$ cat src/rtl/seg_frame_capture.sv
// seg_frame_capture
//   Passive monitor for a four-digit multiplexed seven-segment display.
//   It samples the active-low digit-select and segment pins and waits for
//   each pin pattern to settle. Each settled segment pattern is decoded
//   back to a hex nibble. When all four digits have been seen, it
//   rebuilds the 16-bit word the display driver was showing.
//
// Parameters
//   STABLE_CYCLES  cycles a synchronised pin value must hold before it is
//                  captured (1..255)
//
// Ports
//   clk         system clock, rising edge
//   clr         asynchronous active-high reset
//   pos_ctrl    [3:0] digit select, active-low (bit 3 = most significant digit)
//   num_ctrl    [7:0] segments, active-low, {dp,g,f,e,d,c,b,a}; dp is ignored
//   data_out    [15:0] last completely captured word
//   data_valid  one-cycle pulse when data_out is updated
//   seg_err     one-cycle pulse when an undecodable pattern is captured
//   pos_err     one-cycle pulse when a captured select has several bits low
module seg_frame_capture #(
    parameter int STABLE_CYCLES = 4
) (
    input  logic        clk,
    input  logic        clr,
    input  logic [3:0]  pos_ctrl,
    input  logic [7:0]  num_ctrl,
    output logic [15:0] data_out,
    output logic        data_valid,
    output logic        seg_err,
    output logic        pos_err
);

    localparam logic [7:0] STAB_TGT = 8'(STABLE_CYCLES);

    // Returns {known, nibble} for an active-low {g,f,e,d,c,b,a} pattern.
    function automatic logic [4:0] seg_decode(input logic [6:0] seg);
        case (seg)
            7'h40:   return {1'b1, 4'h0};
            7'h79:   return {1'b1, 4'h1};
            7'h24:   return {1'b1, 4'h2};
            7'h30:   return {1'b1, 4'h3};
            7'h19:   return {1'b1, 4'h4};
            7'h12:   return {1'b1, 4'h5};
            7'h02:   return {1'b1, 4'h6};
            7'h78:   return {1'b1, 4'h7};
            7'h00:   return {1'b1, 4'h8};
            7'h10:   return {1'b1, 4'h9};
            7'h08:   return {1'b1, 4'hA};
            7'h03:   return {1'b1, 4'hB};
            7'h46:   return {1'b1, 4'hC};
            7'h21:   return {1'b1, 4'hD};
            7'h06:   return {1'b1, 4'hE};
            7'h0E:   return {1'b1, 4'hF};
            default: return 5'b0_0000;
        endcase
    endfunction

    logic [11:0] meta_p0;
    logic [11:0] sync_p1;
    logic [11:0] prev_p2;
    logic [7:0]  stab_p2;
    logic [7:0]  stab_nxt;
    logic        changed;
    logic        capture;
    logic        vld_p3;
    logic [10:0] cap_p3;     // {pos_ctrl, segments} of the captured value
    logic [3:0]  seen;
    logic [15:0] digits;

    // ---- stage p0/p1: two-flop synchroniser, blank (all ones) at reset ----
    always_ff @(posedge clk or posedge clr) begin
        if (clr) begin
            meta_p0 <= '1;
            sync_p1 <= '1;
        end else begin
            meta_p0 <= {pos_ctrl, num_ctrl};
            sync_p1 <= meta_p0;
        end
    end

    // The dp bit takes part in the stability comparison even though its
    // value is discarded: any pin movement restarts the settle window.
    always_comb begin
        changed  = (sync_p1 != prev_p2);
        stab_nxt = changed ? 8'd1
                 : ((stab_p2 == 8'hFF) ? stab_p2 : stab_p2 + 8'd1);
        // A new stable period may reach the target on its first cycle
        // (STABLE_CYCLES = 1) while stab_p2 already equals the target.
        capture  = (stab_nxt == STAB_TGT) && (changed || (stab_p2 != STAB_TGT));
    end

    // ---- stage p2/p3: stability counter and capture register ----
    always_ff @(posedge clk or posedge clr) begin
        if (clr) begin
            prev_p2 <= '1;
            stab_p2 <= '0;
            vld_p3  <= 1'b0;
            cap_p3  <= '1;
        end else begin
            prev_p2 <= sync_p1;
            stab_p2 <= stab_nxt;
            vld_p3  <= capture;
            cap_p3  <= {sync_p1[11:8], sync_p1[6:0]};
        end
    end

    logic [3:0]  sel;
    logic        blank;
    logic        multi;
    logic [1:0]  idx;
    logic [4:0]  dec;
    logic [3:0]  seen_set;
    logic [15:0] frame_word;

    always_comb begin
        sel   = ~cap_p3[10:7];
        blank = (sel == 4'b0000);
        multi = ((sel & (sel - 4'd1)) != 4'b0000);
        case (sel)
            4'b0010: idx = 2'd1;
            4'b0100: idx = 2'd2;
            4'b1000: idx = 2'd3;
            default: idx = 2'd0;
        endcase
        dec        = seg_decode(cap_p3[6:0]);
        seen_set   = seen | (4'b0001 << idx);
        // Completed word includes the nibble captured this cycle.
        frame_word = digits;
        frame_word[{idx, 2'b00} +: 4] = dec[3:0];
    end

    // ---- stage p4: classification, frame assembly and output pulses ----
    always_ff @(posedge clk or posedge clr) begin
        if (clr) begin
            seen       <= '0;
            digits     <= '0;
            data_out   <= '0;
            data_valid <= 1'b0;
            seg_err    <= 1'b0;
            pos_err    <= 1'b0;
        end else begin
            data_valid <= 1'b0;
            seg_err    <= 1'b0;
            pos_err    <= 1'b0;
            if (vld_p3 && !blank) begin
                if (multi) begin
                    pos_err <= 1'b1;
                end else if (dec[4]) begin
                    digits <= frame_word;
                    if (seen_set == 4'b1111) begin
                        data_out   <= frame_word;
                        data_valid <= 1'b1;
                        seen       <= '0;
                    end else begin
                        seen <= seen_set;
                    end
                end else begin
                    // A garbled digit must be seen cleanly again before
                    // the frame can complete.
                    seg_err   <= 1'b1;
                    seen[idx] <= 1'b0;
                end
            end
        end
    end

endmodule

$ cat config.mk
export PLATFORM = asap7
export DESIGN_NAME = seg_frame_capture
export DESIGN_NICKNAME = d
export VERILOG_FILES = /design/src/rtl/seg_frame_capture.sv
export SDC_FILE = /design/constraint.sdc
export NUM_CORES = 1
export LEC_CHECK = 0
export ABC_CLOCK_PERIOD_IN_PS = 410
export BUFFER_PORTS_ARGS = -buffer_cell BUFx2_ASAP7_75t_R
export CORE_UTILIZATION = 55
export CORNER = BC
export CTS_BUF_LIST = BUFx4_ASAP7_75t_R
export DETAILED_ROUTE_END_ITERATION = 12
export GPL_TIMING_DRIVEN = 0
export PLACE_DENSITY_LB_ADDON = 0.1
export SYNTH_ARGS = -nofsm -noshare
export SYNTH_HDL_FRONTEND = slang
export SYNTH_SLANG_ARGS = --single-unit
$ cat constraint.sdc
# times in ps, capacitances in fF
create_clock -name clk -period 410 [get_ports clk]
set_input_delay 0 -clock clk [delete_from_list [all_inputs] [get_ports clk]]
set_output_delay 0 -clock clk [all_outputs]
set_load 2 [all_outputs]
==> results of run 1 <==
## through the flow
step,setup slack (ps),cells
after floorplan,149,478
after global placement,89.9,586
after detailed placement,134,588
after CTS,130,669
after global routing,121,669
final,129,669
## area by class of cell
type                    count  share of cell area (%)
clock buffers              10                    1.36
flip-flops and latches     84                    42.5
clock inverters             6                   0.759
repair buffers             99                    10.3
inverters                  71                    4.24
multi-input cells         220                    30.6
well taps                  76                    2.96
plain buffers              19                    2.39
tie cells                  84                    4.90
## state kept, by name, summed over array words and instances (netlist names)
signal      flops
data_valid      1
prev_p2         1
stab_p2         8
meta_p0        12
digits         16
cap_p3         11
pos_err         1
data_out       16
sync_p1        12
seen            4
vld_p3          1
seg_err         1
## worst max-delay path, delay by kind of cell (launching register included)
kind / cells / cell delay [ps]
flip-flops: 1 / 53
buffers and inverters: 3 / 66
AO/OA/AOI/OAI: 5 / 126
AND/OR/NAND/NOR: 1 / 16
## power groups by stage
| stage | logic, W | clock network [W] | registers (W) |
|---|---|---|---|
| 6_report | 0.0000741 | 0.000185 | 0.000209 |
| 5_1_grt | 0.0000780 | 0.000196 | 0.000210 |
| 4_1_cts | 0.0000730 | 0.000186 | 0.000209 |
| 3_5_place_dp | 0.0000598 | 0 | 0.000216 |
| 3_3_place_gp | 0.0000563 | 0 | 0.000216 |
| 2_1_floorplan | 0.0000497 | 0 | 0.000216 |
## how the worst max path moves through the flow
stage,slack [ps],endpoint,startpoint
after floorplan,149,cap_p3[0]$_DFF_PP1_,clr
after global placement,90,cap_p3[7]$_DFF_PP1_,clr
after CTS,130,data_out[10]$_DFFE_PP0P_,cap_p3[3]$_DFF_PP1_
after global routing,121,data_out[10]$_DFFE_PP0P_,cap_p3[3]$_DFF_PP1_
after detailed placement,134,data_out[10]$_DFFE_PP0P_,cap_p3[3]$_DFF_PP1_
final,129,data_out[10]$_DFFE_PP0P_,cap_p3[3]$_DFF_PP1_
## metal layers
metal  share of wire (%)  track usage, %  vias up
M1                     -               -     1580
M2                    36            17.3     2173
M3                    55            19.4      159
M4                   6.8            2.55       17
M5                   2.1            2.10        0
M6                     0               0        0
M7                     0               0        -
## cells in the mapped netlist (all sizes together)
cell type  number  area (sq um)
DFFASRHQN      84          31.8
INV            71          3.16
OA21           37          3.78
NAND2          29          2.54
AO21           23          2.08
OR3            21          1.84
BUF            19          1.79
AND2           17          1.49
XOR2           16          2.57
NOR2           12          1.05
OA211          10          1.17
AND3            9         0.787
OR4             9         0.919
OR2             8         0.700
AOI211          5         0.875
OAI21           5         0.583
AND4            4         0.408
AOI21           4         0.467
AND5            3         0.350
AO211           2         0.467
OR5             2         0.233
AO222           1         0.175
MAJ             1         0.131
OAI22           1         0.146
TIEHI           1        0.0437
XNOR2           1         0.160
## cell families after synthesis
kind of cell	Yosys count	share of synthesized area, %
AO/OA/AOI/OAI	88	16.3
adder cells (fa/ha/maj)	1	0.220
AND/OR/NAND/NOR	114	17.3
flip-flops	84	53.3
buffers and inverters	90	8.30
other	1	0.0732
XOR/XNOR	17	4.56
==> results.txt, run 1 <==
Seq pwr share: 44.7%
Final instance area: 74.9 sq um
Clock Skew: 4.00 ps
Reg-to-reg critical path startpoint: cap_p3[3]$_DFF_PP1_
Post-DP Area: 68.6 sq um
Fmax: 3.56 GHz
Min-delay src: num_ctrl[6]
Residual DRC count: 0
Syn avg cell area: 0.151 sq um
CP Data Required Time: 445 ps
Setup TNS Final: 0 ps
Period minus WS final: 281 ps
Area of the core: 106 sq um
Status: completed
Initial DRC count: 39
Rel. slew slack: 66.4%
Crit-path max FO: 10
Worst slew pin tran: 107 ps
CP Cell Sequence: BUFx2 > INVx1 > AND3x1 > OA21x2 > AOI211x1 > AO211x2 > BUFx6f > AO21x1 > OA21x2
Switch share: 33.9%
Crit. End Element: flop
Gpl congestion: 0.553
Synth Register Bits: 84
All-Layer GR Usage: 8.52%
Row cnt: 38
Fin. max-slew vios: 0
Reg2Reg Setup Slack: 129 ps
Hold/Removal Path Class: in2reg
Commonest non-fill, non-tap cells in the layout: 106 x BUFx2, 84 x DFFASRHQNx1, 84 x TIEHIx1
Avg Vias per Cell: 5.87
Share of cells above drive strength 1: 39.8%
CTS tree: done
I/O Buffers: 32
Mapped Cells: 395
Startpoint types: flop
# clock sinks: 84
Clock network power share: 39.4%
Gr ovfl total: 0
Clock transition at path regs: 23 ps
Hold EP: meta_p0[6]$_DFF_PP1_
Hold Crit Depth: 6
Cell Int Power: 0.000309 W
First-pass GRT wire length: 1.69 mm
Final nets: 602
Post-CTS Setup Bufs: 0
Fin crit share: 68.5%
PD cells: 6250 nW/um^2
Via count: 3929
Commonest non-fill, non-tap cell in the layout: BUFx2
Static Leak: 38.1 nW
VDD IR-drop max: 2.90 mV
Initial core utilization: 56.2%
H-tree Lvls: 3
Num ports: 33
Synth Cell Area: 59.7 sq um
Worst r2r dst: data_out[10]$_DFFE_PP0P_
RSZ-0062 raised after global routing: false
Drt first pass iters: 4
Net switching power figure: 0.000159 W
Number of global-route vias before repair: 3764
Die area: 154 sq um
Die X: 12.4 microns
Die Y: 12.4 microns
Pin count of the biggest net entering global routing: 34
WS Path Type: reg2reg
Count of cell types in the netlist: 32
M3 routed wirelength: 554 microns
Yosys warnings: 1
Ant diodes: 0
M4 wire len: 68 microns
Antenna-violating nets left: 0
Root Driver: BUFx4
Area of the multi-input gates: 22.9 sq um
Final Hold Slack: 7.76 ps
M2 WL: 359 microns
CP Data Arrival Time: 316 ps
Highest cell delay on the worst timing path: 53 ps
Post-CTS resize count: 0
Final Hold Viols: 0
Power Total: 0.000468 W
DRT Wirelength: 1.00 mm
CTS Buf Count: 9
Cts hold-fix bufs: 65
R2r worst-path depth: 9
Slowest CP cell: DFFASRHQNx1
Sequential area share after synthesis: 53.3%
Comb pwr share: 15.8%
Most used cell, CP: OA21x2
Dpl hpwl: 664 microns
Final core occ: 70.4%
Register area: 31.8 sq um
Area delta synth->final: 25.4%
Max_cap viols: 0
Fillcell total: 527
Routed len/inst: 1.50 microns
Final Setup Violations: 0
Clock buffer depth: 2
Worst skew pair latency: 48 ps
(Power assumes the default switching activity.)
==> run 2, diff against run 1 <==
--- a/config.mk
+++ b/config.mk
@@ -5,7 +5,7 @@
 export SDC_FILE = /design/constraint.sdc
 export NUM_CORES = 1
 export LEC_CHECK = 0
-export ABC_CLOCK_PERIOD_IN_PS = 410
+export ABC_CLOCK_PERIOD_IN_PS = 230
 export BUFFER_PORTS_ARGS = -buffer_cell BUFx2_ASAP7_75t_R
 export CORE_UTILIZATION = 55
 export CORNER = BC
==> constraint.sdc (replaced) <==
# times in ps, capacitances in fF
create_clock -name clk -period 230 [get_ports clk]
set_input_delay 0 -clock clk [delete_from_list [all_inputs] [get_ports clk]]
set_output_delay 0 -clock clk [all_outputs]
set_load 2 [all_outputs]
==> run 2 against run 1 <==
  * The flow now finishes with violations (setup timing)
  * Maximum frequency rose by 14%
  * Non-clock buffer count grew 43
  * Power grew 83%
  * Clock skew is 0.059 ps lower
  * Sequential share of layout area down 3.3 points
  * Count of clock-buffer cells in the layout decreased by 1
  * Wire length increased by 5.5%
  * First-iteration DRC count increased by 130%
  * Largest cell class unchanged
==> results.txt, run 2 (synthesis results as in run 1) <==
Status: finished, violations left
Failing checks: setup timing
Routed len/inst: 1.49 microns (-0.89%)
PD cells: 10500 nW/um^2 (+69%)
I/O Buffers: 32 (unchanged)
Die Y: 12.4 microns (unchanged)
VDD IR-drop max: 4.56 mV (+57%)
Final instance area: 81.3 sq um (+8.5%)
Initial DRC count: 88 (+130%)
Worst slew pin tran: 62.6 ps (-44.8 ps)
WS Path Type: reg2reg
M3 routed wirelength: 589 microns (+6.3%)
Max_cap viols: 0 (unchanged)
Area delta synth->final: 36.0%
Die X: 12.4 microns (unchanged)
Share of cells above drive strength 1: 47.0% (+7.2 points)
Ant diodes: 0 (unchanged)
RSZ-0062 raised after global routing: true
Final Setup Violations: 40 (+40)
Finished Layout Cells: 712 (+6.4%)
CTS Buf Count: 9 (unchanged)
Clock Skew: 3.94 ps (-0.0588 ps)
Fillcell total: 512 (-2.8%)
Number of global-route vias before repair: 3907 (+3.8%)
Gr ovfl total: 0 (unchanged)
Clock buffer depth: 2 (unchanged)
Commonest non-fill, non-tap cells in the layout: 101 x BUFx2, 84 x DFFASRHQNx1, 84 x TIEHIx1
CP Data Required Time: 266 ps (-179 ps)
Placed Instances: 588 (unchanged)
Initial core utilization: 56.2% (unchanged)
Crit-path max FO: 10 (unchanged)
Final Hold Viols: 0 (unchanged)
Period minus WS final: 246 ps (-34.9 ps)
Antenna-violating nets left: 0 (unchanged)
Startpoint types: flop
Commonest non-fill, non-tap cell in the layout: BUFx2
CP Data Arrival Time: 282 ps (-34 ps)
Fin. max-slew vios: 0 (unchanged)
Post-DP Area: 69.1 sq um (+0.81%)
Static Leak: 46.0 nW (+21%)
Root Driver: BUFx4
Gpl congestion: 0.550 (-0.63%)
M2 WL: 352 microns (-1.9%)
Residual DRC count: 0 (unchanged)
Via count: 4210 (+7.2%)
Post-route setup slack: -16.0 ps (-145 ps)
Area of the core: 106 sq um (unchanged)
CTS tree: done
Final nets: 645 (+7.1%)
Hold/Removal Path Class: in2reg
Pin count of the biggest net entering global routing: 39 (+15%)
# clock sinks: 84 (unchanged)
Avg Vias per Cell: 5.91 (+0.68%)
Rel. slew slack: 80.4% (+14 points)
Power Total: 0.000856 W (+83%)
Fmax: 4.07 GHz (+14%)
H-tree Lvls: 3 (unchanged)
Drt first pass iters: 2 (-2)
Biggest regs: data_out: 16 flops, digits: 16 flops
Crit. End Element: flop
Worst skew pair latency: 50 ps (about the same)
Die area: 154 sq um (unchanged)
Fin crit share: 107% (+38 points)
First-pass GRT wire length: 1.76 mm (+3.8%)
Dpl hpwl: 658 microns (-0.83%)
Clock transition at path regs: 22 ps (about the same)
Num ports: 33 (unchanged)
Register area: 31.8 sq um (unchanged)
All-Layer GR Usage: 8.90% (+0.38 points)
M4 wire len: 90 microns (+32%)
Row cnt: 38 (unchanged)
Area of the multi-input gates: 24.0 sq um (+4.7%)
DRT Wirelength: 1.06 mm (+5.5%)
[run 2: cell types whose count changed in the layout (fill, tap and decap cells not counted), sizes merged]
| cell | previous run | this run |
|---|---|---|
| BUF | 128 | 170 |
| CKINVDC | 0 | 1 |
[run 2: power breakdown]
part | internal [W] | leakage (nW) | switching [W] | total (W)
combinational | 0.0000801 | 35.8 | 0.0000776 | 0.000158
sequential | 0.000366 | 9.08 | 0.00000668 | 0.000373
clock | 0.000114 | 1.15 | 0.000212 | 0.000326
total | 0.000560 | 46.0 | 0.000296 | 0.000856
[run 2: timing repair]
item	in CTS	in global routing
pin swaps	21	15
gates cloned	3	0
resized for setup	23	15
hold buffers	65	0
setup buffers	33	11
endpoints found under the setup margin	42	47
hold endpoints to repair	36	0
[run 2: worst paths after layout]
kind                       cells past startpoint  slack (ps)            startpoint                      end
max in group asynchronous                      7         163                   clr     data_valid$_DFF_PP0_
min in group asynchronous                      6           8                   clr     meta_p0[9]$_DFF_PP1_
setup / recovery                               9         -16   cap_p3[3]$_DFF_PP1_  data_out[4]$_DFFE_PP0P_
hold reg to reg                                1          29  meta_p0[4]$_DFF_PP1_     sync_p1[4]$_DFF_PP1_
setup reg to reg                               9         -16   cap_p3[3]$_DFF_PP1_  data_out[4]$_DFFE_PP0P_
hold / removal                                 6           7           pos_ctrl[3]    meta_p0[11]$_DFF_PP1_
[run 2: metrics by stage]
step | TNS, ps | worst slack (ps) | hold WS (ps) | utilization (%)
3_5_place_dp | -812 | -33.2 | 1.12 | 65.0
4_1_cts | -286 | -15.2 | 5.40 | 75.0
2_1_floorplan | -199 | -12.5 | -9.97 | -
3_3_place_gp | -772 | -32.0 | 1.04 | 64.4
6_report | -348 | -16.0 | 7.07 | 76.4
5_1_grt | -591 | -20.5 | 5.33 | 76.4
[run 2: layout make-up]
class / count / share of cell area, %
Multi-Input combinational cell: 220 / 29.5
Clock buffer: 9 / 1.13
Tap cell: 76 / 2.73
Clock inverter: 7 / 1.02
Sequential cell: 84 / 39.2
Tie cell: 84 / 4.52
Timing Repair Buffer: 143 / 14.9
Inverter: 71 / 4.11
Buffer: 18 / 2.87
[run 2: worst max-delay path: stages, from the launching register on]
cell and delay [ps]:
DFFASRHQNx1 46, BUFx3 24, OR2x2 19, AND4x1 14
OAI21x1 12, AND4x2 32, AO211x2 36, BUFx3 20
AND2x2 15, AO21x1 11
[run 2: per-layer routing]
| layer | part of all wire [%] | vias to the layer above | global-route usage [%] |
|---|---|---|---|
| M1 | - | 1666 | - |
| M2 | 33 | 2320 | 17.4 |
| M3 | 56 | 201 | 20.3 |
| M4 | 8.5 | 23 | 2.55 |
| M5 | 2.4 | 0 | 2.99 |
| M6 | 0 | 0 | 0 |
| M7 | 0 | - | 0 |
